## src/rtl/filt_pkg.sv

```systemverilog
// rtl/filt_pkg.sv - shared constants, FSM encoding and kernel coefficient/shift tables
package filt_pkg;
    localparam int NUM_TAPS    = 9;
    localparam int COEF_W      = 8;
    localparam int NUM_KERNELS = 8;

    typedef enum logic [1:0] {
        ST_IDLE   = 2'd0,
        ST_LOAD   = 2'd1,
        ST_COMMIT = 2'd2,
        ST_ABORT  = 2'd3
    } state_t;

    typedef logic signed [COEF_W-1:0] coef_t;

    // identity, box, gaussian, sharpen, laplacian, sobel-x, sobel-y, emboss
    localparam coef_t COEF_TABLE [NUM_KERNELS][NUM_TAPS] = '{
        '{ 8'sd0,  8'sd0,  8'sd0,  8'sd0,  8'sd1,  8'sd0,  8'sd0,  8'sd0,  8'sd0},
        '{ 8'sd1,  8'sd1,  8'sd1,  8'sd1,  8'sd1,  8'sd1,  8'sd1,  8'sd1,  8'sd1},
        '{ 8'sd1,  8'sd2,  8'sd1,  8'sd2,  8'sd4,  8'sd2,  8'sd1,  8'sd2,  8'sd1},
        '{ 8'sd0, -8'sd1,  8'sd0, -8'sd1,  8'sd5, -8'sd1,  8'sd0, -8'sd1,  8'sd0},
        '{-8'sd1, -8'sd1, -8'sd1, -8'sd1,  8'sd8, -8'sd1, -8'sd1, -8'sd1, -8'sd1},
        '{-8'sd1,  8'sd0,  8'sd1, -8'sd2,  8'sd0,  8'sd2, -8'sd1,  8'sd0,  8'sd1},
        '{-8'sd1, -8'sd2, -8'sd1,  8'sd0,  8'sd0,  8'sd0,  8'sd1,  8'sd2,  8'sd1},
        '{-8'sd2, -8'sd1,  8'sd0, -8'sd1,  8'sd1,  8'sd1,  8'sd0,  8'sd1,  8'sd2}
    };

    localparam logic [3:0] SHIFT_TABLE [NUM_KERNELS] = '{
        4'd0, 4'd3, 4'd4, 4'd0, 4'd0, 4'd0, 4'd0, 4'd1
    };
endpackage

```

## src/rtl/filt_coef_rom.sv

```systemverilog
// rtl/filt_coef_rom.sv - combinational kernel coefficient and shift lookup
module filt_coef_rom
    import filt_pkg::*;
(
    input  logic [2:0] kernel,
    input  logic [3:0] addr,
    output coef_t      coef,
    output logic [3:0] shift
);
    always_comb begin
        coef  = '0;
        shift = SHIFT_TABLE[kernel];
        if (addr < 4'(NUM_TAPS)) begin
            coef = COEF_TABLE[kernel][addr];
        end
    end
endmodule

```

## src/rtl/filt_coef_ctrl.sv

```systemverilog
// rtl/filt_coef_ctrl.sv - frame-synchronous filter coefficient loader; FILT_COEF_CTRL_WDOG_EN adds a vsync watchdog
module filt_coef_ctrl #(
    parameter int NUM_TAPS    = 9,
    parameter int COEF_W      = 8,
    parameter int WDOG_CYCLES = 2_000_000
) (
    input  logic                     clk,
    input  logic                     rst,
    input  logic [7:0]               sw,
    input  logic                     rx_vs,
    input  logic                     rx_dv,
    output logic                     coef_we,
    output logic [3:0]               coef_addr,
    output logic signed [COEF_W-1:0] coef_data,
    output logic [3:0]               coef_shift,
    output logic                     coef_commit,
    output logic                     bypass,
    output logic                     busy,
    output logic                     load_err
);
    import filt_pkg::*;

    logic [3:0] sw_meta, sw_sync;   // {sw[7], sw[2:0]}
    logic       vs_q, vs_re;
    state_t     state, state_nxt;
    logic [3:0] tap_cnt;
    logic [3:0] sel;
    logic [3:0] committed;
    logic       committed_ok;
    logic       bypass_q, load_err_q;
    logic [3:0] shift_q;
    logic       load_req, last_tap, wdog_hit;
    logic [2:0] rom_kernel;
    coef_t      rom_coef;
    logic [3:0] rom_shift;
    logic       unused_sw;

    assign unused_sw = ^sw[6:3];

    // In IDLE the ROM looks at the live request so its shift is ready at latch time
    assign rom_kernel = (state == ST_IDLE) ? sw_sync[2:0] : sel[2:0];

    filt_coef_rom u_rom (
        .kernel (rom_kernel),
        .addr   (tap_cnt),
        .coef   (rom_coef),
        .shift  (rom_shift)
    );

    assign load_req = vs_re && (!committed_ok || (sw_sync != committed));
    assign last_tap = (tap_cnt == 4'(NUM_TAPS - 1));

    always_ff @(posedge clk) begin
        if (rst) state <= ST_IDLE;
        else     state <= state_nxt;
    end

    always_comb begin
        state_nxt = state;
        case (state)
            ST_IDLE:   if (load_req) state_nxt = ST_LOAD;
            ST_LOAD:   if (rx_dv) state_nxt = ST_ABORT;
                       else if (last_tap) state_nxt = ST_COMMIT;
            ST_COMMIT: state_nxt = ST_IDLE;
            ST_ABORT:  state_nxt = ST_IDLE;
            default:   state_nxt = ST_IDLE;
        endcase
    end

    always_comb begin
        coef_we     = (state == ST_LOAD);
        coef_addr   = 4'd0;
        coef_data   = '0;
        coef_commit = (state == ST_COMMIT);
        busy        = (state != ST_IDLE);
        if (state == ST_LOAD) begin
            coef_addr = tap_cnt;
            coef_data = COEF_W'(rom_coef);
        end
    end

    always_ff @(posedge clk) begin
        if (rst) begin
            sw_meta      <= 4'd0;
            sw_sync      <= 4'd0;
            vs_q         <= 1'b0;
            vs_re        <= 1'b0;
            tap_cnt      <= 4'd0;
            sel          <= 4'd0;
            committed    <= 4'd0;
            committed_ok <= 1'b0;
            bypass_q     <= 1'b1;
            load_err_q   <= 1'b0;
            shift_q      <= 4'd0;
        end else begin
            sw_meta <= {sw[7], sw[2:0]};
            sw_sync <= sw_meta;
            vs_q    <= rx_vs;
            vs_re   <= rx_vs & ~vs_q;
            tap_cnt <= (state == ST_LOAD && state_nxt == ST_LOAD) ? tap_cnt + 4'd1 : 4'd0;
            if (state == ST_IDLE && load_req) begin
                sel     <= sw_sync;
                shift_q <= rom_shift;
            end
            if (state == ST_LOAD && rx_dv) begin
                load_err_q <= 1'b1;
            end
            // Bypass and committed selection become visible together with the commit pulse
            if (state == ST_LOAD && state_nxt == ST_COMMIT) begin
                bypass_q     <= sel[3];
                committed    <= sel;
                committed_ok <= 1'b1;
            end
            if (wdog_hit) begin
                bypass_q     <= 1'b1;
                committed_ok <= 1'b0;
            end
        end
    end

`ifdef FILT_COEF_CTRL_WDOG_EN
    localparam int WDOG_W = $clog2(WDOG_CYCLES + 1);
    logic [WDOG_W-1:0] wdog_cnt;

    always_ff @(posedge clk) begin
        if (rst)            wdog_cnt <= '0;
        else if (vs_re)     wdog_cnt <= '0;
        else if (!wdog_hit) wdog_cnt <= wdog_cnt + 1'b1;
    end

    assign wdog_hit = (wdog_cnt == WDOG_W'(WDOG_CYCLES));
`else
    logic unused_wdog;
    assign unused_wdog = (WDOG_CYCLES == 0);
    assign wdog_hit    = 1'b0;
`endif

    assign bypass     = bypass_q;
    assign load_err   = load_err_q;
    assign coef_shift = shift_q;
endmodule

```

## config.mk

```make
export PLATFORM = asap7
export DESIGN_NAME = filt_coef_ctrl
export DESIGN_NICKNAME = d
export VERILOG_FILES = /design/src/rtl/filt_pkg.sv /design/src/rtl/filt_coef_rom.sv /design/src/rtl/filt_coef_ctrl.sv
export SDC_FILE = /design/constraint.sdc
export NUM_CORES = 1
export LEC_CHECK = 0
export BUFFER_PORTS_ARGS = -buffer_cell BUFx2_ASAP7_75t_R
export CAP_MARGIN = 20
export CORE_MARGIN = 1.5
export CORE_UTILIZATION = 61
export CORNER = WC
export DETAILED_ROUTE_END_ITERATION = 10
export PLACE_DENSITY_LB_ADDON = 0.25
export SYNTH_ARGS = -nofsm -noshare
export SYNTH_HDL_FRONTEND = slang
export SYNTH_SLANG_ARGS = --single-unit
```

## constraint.sdc

```tcl
# times in ps, capacitances in fF
create_clock -name clk -period 1180 [get_ports clk]
set_clock_uncertainty 15 [all_clocks]
set_input_delay 59 -clock clk [delete_from_list [all_inputs] [get_ports clk]]
set_output_delay 59 -clock clk [all_outputs]
set_load 2 [all_outputs]
```

==> results of run 1 <==
==> report_power, final <==
part,total [mW],internal [mW],switching [mW]
Clock,0.0125,0.00485,0.00761
Sequential,0.0255,0.0244,0.000971
Combinational,0.00873,0.00414,0.00430
Total,0.0467,0.0334,0.0129
==> cell families (layout without fill, tap and decap cells) <==
| kind of cell | Yosys count | in the layout | share of synthesized area [%] |
|---|---|---|---|
| buffers and inverters | 50 | 64 | 12.8 |
| other | 1 | 1 | 0.169 |
| AOI/OAI and AO/OA | 48 | 48 | 20.1 |
| DFF | 30 | 30 | 33.7 |
| xor gates and xnor gates | 5 | 5 | 3.09 |
| and+or+nand+nor | 84 | 84 | 30.1 |
==> worst reg2reg max path: stages (launching register included) <==
cell	delay, ps
DFFHQNx1_ASAP7_75t_R	110
INVx1_ASAP7_75t_R	51
AND4x1_ASAP7_75t_R	74
INVx1_ASAP7_75t_R	38
OR4x2_ASAP7_75t_R	83
NAND2x1_ASAP7_75t_R	19
OA211x2_ASAP7_75t_R	41
==> stage by stage <==
step,instance area [um2],cells,total power [mW],hold WS (ps),worst slack [ps]
6_report,28.0,278,0.0467,14.5,526
5_1_grt,28.0,278,0.0482,7.84,512
4_1_cts,28.0,278,0.0468,13.8,527
3_5_place_dp,27.0,265,0.0349,58.4,614
3_3_place_gp,27.0,265,0.0347,57.1,619
2_1_floorplan,25.9,218,0.0344,46.9,675
==> placed cells by master (no fill, tap or decap) <==
cell type and count:
OR2x2_ASAP7_75t_R 3, AND2x2_ASAP7_75t_R 21, AND3x1_ASAP7_75t_R 18, BUFx2_ASAP7_75t_R 38
AND2x4_ASAP7_75t_R 2, OR4x2_ASAP7_75t_R 1, INVx3_ASAP7_75t_R 1, BUFx4f_ASAP7_75t_R 1
OA21x2_ASAP7_75t_R 12, AND5x1_ASAP7_75t_R 2, INVx1_ASAP7_75t_R 23, XNOR2x2_ASAP7_75t_R 4
AOI21x1_ASAP7_75t_R 5, AO21x1_ASAP7_75t_R 12, DFFHQNx1_ASAP7_75t_R 30, XOR2x2_ASAP7_75t_R 1
AO221x2_ASAP7_75t_R 1, INVx6_ASAP7_75t_R 1, OR3x1_ASAP7_75t_R 8, AND4x2_ASAP7_75t_R 3
AND4x1_ASAP7_75t_R 4, NOR3x1_ASAP7_75t_R 1, NOR2x1_ASAP7_75t_R 7, AO21x2_ASAP7_75t_R 1
OAI21x1_ASAP7_75t_R 2, TIELOx1_ASAP7_75t_R 1, OA211x2_ASAP7_75t_R 13, OR4x1_ASAP7_75t_R 2
AOI211x1_ASAP7_75t_R 2, NAND2x1_ASAP7_75t_R 12
==> final cells by class <==
cell class	instances	area share, %
multi-input cells	137	49.3
clock inverters	1	0.260
clock buffers	6	1.72
well taps	46	4.78
tie cells	1	0.156
flip-flops and latches	30	31.2
repair buffers	33	8.58
inverters	24	4.00
==> what timing repair did <==
| item | in CTS | in global routing |
|---|---|---|
| hold endpoints to repair | 9 | 0 |
| setup buffers | 0 | 0 |
| hold buffers | 6 | 0 |
==> sequential cells by signal, summed over array words and instances (netlist names) <==
signal / count
coef_shift: 3
committed_ok: 1
bypass: 1
tap_cnt: 4
sw_sync: 4
vs_q: 1
vs_re: 1
sel: 4
sw_meta: 4
state: 2
committed: 4
load_err: 1
==> metal layers <==
metal  up-vias  track usage (%)  part of all wire (%)
M1         746                -                     -
M6           0                0                     0
M3         127             12.1                    47
M5           0             1.99                   4.1
M4          25             3.24                    12
M2         960             14.9                    37
M7           -                0                     0
==> worst max path at each step <==
stage / from / end / depth (start not counted)
after global placement: state[1] / coef_data[0] / 8
after detailed placement: state[1] / coef_data[0] / 8
after global routing: state[1] / coef_data[0] / 8
final: state[1] / coef_data[0] / 8
after floorplan: state[1] / coef_data[5] / 8
after CTS: state[1] / coef_data[0] / 8
==> implementation parameters, run 1 <==
Parameter                              Value

STA
  Slew of the pin with the lowest slew margin    between 150 and 200 ps
  Final min period    ~650 ps
  Unrepaired setup endpoints after global routing    false
  Total setup violations reported at the end of the flow    0
  Tcrit/Tclk final    55.4%
  Setup TNS Final    0 ps
  Fmax achieved    1.53 GHz
  Max-Slew Margin vs Limit    44.2%
  Max-slew violations    0
  Final hold violations    0

Floorplanning
  Initial Utilization    64.4%
  I/O Pins    33
  Width of the die    about 9.5 um
  Placeable core region    40.2 um2
  Floorplan die height    between 9 and 10 um
  Standard-cell row count    23
  Die Area    90.6 um2

Finish
  Ant diodes    0
  Total area of sequential cells    8.75 um2
  Synthesis-to-finish area growth    8.16%
  Final-layout fill cell count    210
  Core occupancy in the finished layout    69.7%
  Final Net Count    244
  Area of the multi-input gates    13.8 um2
  Share of post-route cells with drive strength above 1    roughly 44%

Yosys
  Dominant cell by count in the synthesized netlist    DFFHQNx1_ASAP7_75t_R
  Async set-reset flop share out of synthesis    0%
  Synth Register Bits    30
  Main area contributors after synthesis    DFFHQNx1_ASAP7_75t_R (34%), AND2x2_ASAP7_75t_R (7.1%), AND3x1_ASAP7_75t_R (6.1%)
  Most area-hungry cell type in the Yosys netlist    DFFHQNx1_ASAP7_75t_R
  Most numerous cell types in the synthesized netlist    DFFHQNx1_ASAP7_75t_R (30), INVx1_ASAP7_75t_R (23), AND2x2_ASAP7_75t_R (21)
  Count of mapped cells out of synthesis    218
  Post-synthesis instance area    25.9 um2
  Number of distinct library cells after synthesis    30
  Mean area per synthesized cell    0.119 um2
  Proportion of netlist area held by the largest area contributor    around a third
  Most used flip-flop cell after synthesis    DFFHQNx1_ASAP7_75t_R
  Sequential area share after synthesis    33.7%
  Syn_nets    230
  Synthesis Warnings    1

Power and ir drop
  Lkg Pwr    383 nW
  Largest vdd supply drop    0.506 mV
  Power density of the placed cells    1660 nW/um2

GRT
  All-layer global routing usage    6.59%
  Vias in the first global route    1,771
  Remaining Overflow, GRT    0
  First-pass GRT wire length    between 700 and 800 um
  Pin count of the biggest net entering global routing    21

Setup path
  Critical Path, Cell by Cell    AND2x4 > INVx6 > AO21x2 > OR3x1 > OA211x2 > OA211x2 > OA21x2 > BUFx2
  Buf/Inv on CP    2
  Data arrival at the endpoint of the critical path    580 ps
  Kind of start point of the critical path    flip-flop
  Setup CP Type    reg -> out
  Sort of element at the end of the critical path    output pin
  Length in cells of the worst reg-to-reg path    6
  Worst Path Required    1106 ps
  Largest fanout on the critical path    13
  FF-to-FF setup slack    730 ps
  R2r endpoint    committed[2]
  CP dominant cell by count    OA211x2_ASAP7_75t_R
  CP max-delay cell    DFFHQNx1_ASAP7_75t_R
  Maximum cell stage delay along the critical path    146 ps
  Family with the most delay on the worst path    compound AO/OA/AOI/OAI gates
  Reg-to-reg critical path startpoint    tap_cnt[3]

Clock tree
  Later-pin clock latency in the skew report    75 ps
  # clock sinks    30
  Buffer depth of the longest clock path    2
  Total clock buffers created by CTS    5
  TritonCTS clock tree    built
  Clock Pin Slew Worst Setup and Hold Paths    between 40 and 50 ps
  Clock root buffer    BUFx2_ASAP7_75t_R
  Post-CTS Resized    0
  # H-tree levels    2

Placement
  Buffers on Ports    27
  Global placer's final weighted congestion    0.501
  DP Wirelength    350 um

Worst hold path
  Min-Delay Startpoint    rx_vs
  Hold Path Cell Cnt    3
  Hold Path Sink    vs_re
  Path class of the lowest-slack min-delay path    in -> reg

Routing
  M4 WL post-DR    between 50 and 60 um
  Sum of routed wire segments on M2    169 um
  Remaining DRCs    0
  Total wirelength of the detailed-routed design    around 460 um
  Via Count    1,858
  Vias/cell    6.68
  Pre-Repair DR Iteration Count    2
  Antenna-violating nets left    0
  Drt initial violations    58
  Average routed wire per standard cell    approximately 1.7 um
  M3 wire length    215 um

Run
  Maximum capacitance violations    0

Run status
  Result of the run    finished clean
Note: power is estimated with default switching activity, not from simulation.
==> run 2: changes to the inputs <==
--- a/config.mk
+++ b/config.mk
@@ -8,7 +8,7 @@
 export BUFFER_PORTS_ARGS = -buffer_cell BUFx2_ASAP7_75t_R
 export CAP_MARGIN = 20
 export CORE_MARGIN = 1.5
-export CORE_UTILIZATION = 61
+export CORE_UTILIZATION = 51
 export CORNER = WC
 export DETAILED_ROUTE_END_ITERATION = 10
 export PLACE_DENSITY_LB_ADDON = 0.25
==> constraint.sdc (replaced) <==
# times in ps, capacitances in fF
create_clock -name clk -period 540 [get_ports clk]
set_clock_uncertainty 15 [all_clocks]
set_input_delay 27 -clock clk [delete_from_list [all_inputs] [get_ports clk]]
set_output_delay 27 -clock clk [all_outputs]
set_load 2 [all_outputs]
==> run 2 against run 1 <==
- critical endpoint is now coef_data[7]
- via count up 6.1%
- count of clock-buffer cells in the layout up 2
- largest cell class unchanged
- the flow now finishes with violations (setup timing)
- clock power rose to 3.9 times the previous value
- first-iteration DRC count down 29%
- critical path type unchanged
- non-clock buffer count up 30
- design area up 14%
- sequential power up 120%
==> implementation parameters, run 2 (synthesis gave the netlist of run 1 again) <==
Parameter                              Value

STA
  Unrepaired setup endpoints after global routing    true
  Worst slack on hold paths    9.12 ps (-5.42 ps)
  Final min period    553 ps
  Final hold violations    0 (unchanged)
  Tcrit/Tclk final    102%
  Total setup violations reported at the end of the flow    8 (+8)
  Slew of the pin with the lowest slew margin    128 ps (-50.3 ps)
  Worst setup margin    -13.4 ps (-540 ps)
  Max-slew violations    0 (unchanged)
  Max-Slew Margin vs Limit    59.9% (+16 points)
  Fmax achieved    1.81 GHz

Worst hold path
  Min-Delay Startpoint    rx_vs
  Hold Path Sink    vs_re
  Path class of the lowest-slack min-delay path    in -> reg
  Hold Path Cell Cnt    4 (+1)

Finish
  Synthesis-to-finish area growth    22.8%
  Final standard cell area without fillers    31.8 um2 (+14%)
  Most common cell after layout, fill and taps aside    BUFx2_ASAP7_75t_R
  Non-filler cells in the finished layout    315 (+13%)
  Share of post-route cells with drive strength above 1    52.1% (+7.7 points)
  Final-layout fill cell count    250 (+19%)
  Final Net Count    276 (+13%)
  Ant diodes    0 (unchanged)
  Commonest cells after routing, fill and taps aside    BUFx2_ASAP7_75t_R (54), DFFHQNx1_ASAP7_75t_R (29), INVx1_ASAP7_75t_R (23)

Routing
  Antenna-violating nets left    0 (unchanged)
  Vias/cell    6.26 (-6.4%)
  Remaining DRCs    0 (unchanged)
  Via Count    1,971 (+6.1%)
  Average routed wire per standard cell    1.57 um (-5.2%)
  Pre-Repair DR Iteration Count    3 (+1)
  Drt initial violations    41 (-29%)
  Total wirelength of the detailed-routed design    494 um (+7.4%)

GRT
  First-pass GRT wire length    814 um (+4.4%)
  GR Layer Usage M3    12.2% (+0.090 points)
  Most crowded layer after global routing    M2
  All-layer global routing usage    6.15% (-0.44 points)
  Remaining Overflow, GRT    0 (unchanged)
  Grt M4 use    2.54% (-0.70 points)
  Vias in the first global route    1,828 (+3.2%)
  Pin count of the biggest net entering global routing    20 (-4.8%)
  GRT M2 Usage    13.4% (-1.5 points)

Floorplanning
  Initial Utilization    54.3% (-10 points)
  Width of the die    10.1 um (+6.4%)
  I/O Pins    33 (unchanged)
  Placeable core region    47.7 um2 (+19%)
  Standard-cell row count    25 (+8.7%)
  Die Area    103 um2 (+13%)
  Floorplan die height    10.1 um (+6.4%)

Setup path
  CP max-delay cell    DFFHQNx1_ASAP7_75t_R
  Data arrival at the endpoint of the critical path    511 ps (-68 ps)
  Sort of element at the end of the critical path    output pin
  Buf/Inv on CP    2 (unchanged)
  Worst Path Required    498 ps (-608 ps)
  Length in cells of the worst reg-to-reg path    6 (unchanged)
  Critical Path, Cell by Cell    BUFx3 > AND3x4 > AO21x2 > AND2x2 > OA211x2 > OR3x1 > AND2x4 > BUFx3
  Family with the most delay on the worst path    simple AND/OR/NAND/NOR gates
  Kind of start point of the critical path    flip-flop
  Setup CP Type    reg -> out
  R2r endpoint    committed[2]
  Maximum cell stage delay along the critical path    100 ps (-46 ps)
  FF-to-FF setup slack    82 ps (-648 ps)
  Reg-to-reg critical path startpoint    tap_cnt[3]
  Largest fanout on the critical path    4 (-9)
  CP dominant cell by count    BUFx3_ASAP7_75t_R

Placement
  Buffers on Ports    27 (unchanged)
  Cell total after placement    274 (+3.4%)
  Cell Area, Placed    27.5 um2 (+1.8%)
  DP Wirelength    353 um (+0.97%)
  Setup WS pre-CTS    42.8 ps (-571 ps)
  Global placer's final weighted congestion    0.520 (+3.7%)

Power and ir drop
  Total power    129 uW (+180%)
  Largest vdd supply drop    1.19 mV (+140%)
  Power density of the placed cells    4040 nW/um2 (+140%)
  Lkg Pwr    469 nW (+22%)

Clock tree
  TritonCTS clock tree    built
  Later-pin clock latency in the skew report    75 ps (about the same)
  Clock root buffer    BUFx2_ASAP7_75t_R
  Total clock buffers created by CTS    5 (unchanged)
  # clock sinks    30 (unchanged)
  Clock Pin Slew Worst Setup and Hold Paths    46 ps (+3 ps)
  # H-tree levels    2 (unchanged)
  Buffer depth of the longest clock path    2 (unchanged)

Run status
  Result of the run    complete, but fails checks
  Failing checks    setup timing

Run
  Maximum capacitance violations    0 (unchanged)
## run 2: changes by cell type in the layout (fill, tap and decap cells not counted), sizes merged
cell / delta
AO21: +1
BUF: +32
AOI21: +1
INV: -1
## run 2: through the flow
stage	TNS, ps	utilization (%)
after floorplan	0	-
after global placement	0	57.6
after detailed placement	0	57.6
after CTS	-85.5	66.4
after global routing	-213	66.7
final	-79.7	66.7
## run 2: power breakdown
part | leakage (nW) | internal [mW] | total, mW | switching [mW]
combinational | 368 | 0.0132 | 0.0248 | 0.0112
sequential | 80.5 | 0.0533 | 0.0552 | 0.00184
clock | 20.7 | 0.0305 | 0.0486 | 0.0181
total | 469 | 0.0970 | 0.129 | 0.0312
## run 2: layout make-up
class                      instances  area (um2)  share of cell area (%)
tap                               50        1.46                    4.58
sequential                        30        8.76                    27.5
clock buffer                       8        1.12                    3.53
multi-input combinational        139        14.2                    44.7
timing repair buffer              63        5.09                    16.0
inverter                          24        1.12                    3.53
tie                                1      0.0437                   0.137
## run 2: per-layer routing
metal | wire (um) | part of all wire (%)
M7 | 0 | 0
M2 | 197 | 40
M3 | 230 | 47
M5 | 11 | 2.2
M4 | 55 | 11
M6 | 0 | 0
## run 2: worst max path at each step
stage	slack, ps	to	cells past startpoint	startpoint
final	-13	coef_data[7]	8	state[1]
after global routing	-30	coef_data[7]	8	state[0]
after CTS	-12	coef_data[0]	8	state[1]
after detailed placement	43	coef_data[1]	8	state[1]
after global placement	43	coef_data[1]	8	state[1]
after floorplan	67	coef_data[5]	8	state[1]
## run 2: worst reg2reg max path: cells and delay by family, from the launching register on
family	cells	stage delay [ps]
AND/OR/NAND/NOR	3	181
flip-flops	1	109
AO/OA/AOI/OAI	1	42
buffers and inverters	2	92
## run 2: repair_timing
item,CTS,global route
endpoints found under the setup margin,8,8
setup buffers,16,0
hold buffers,15,0
pin swaps,10,0
endpoints found under the hold margin,14,0
cloned,2,0
resized for setup,19,6
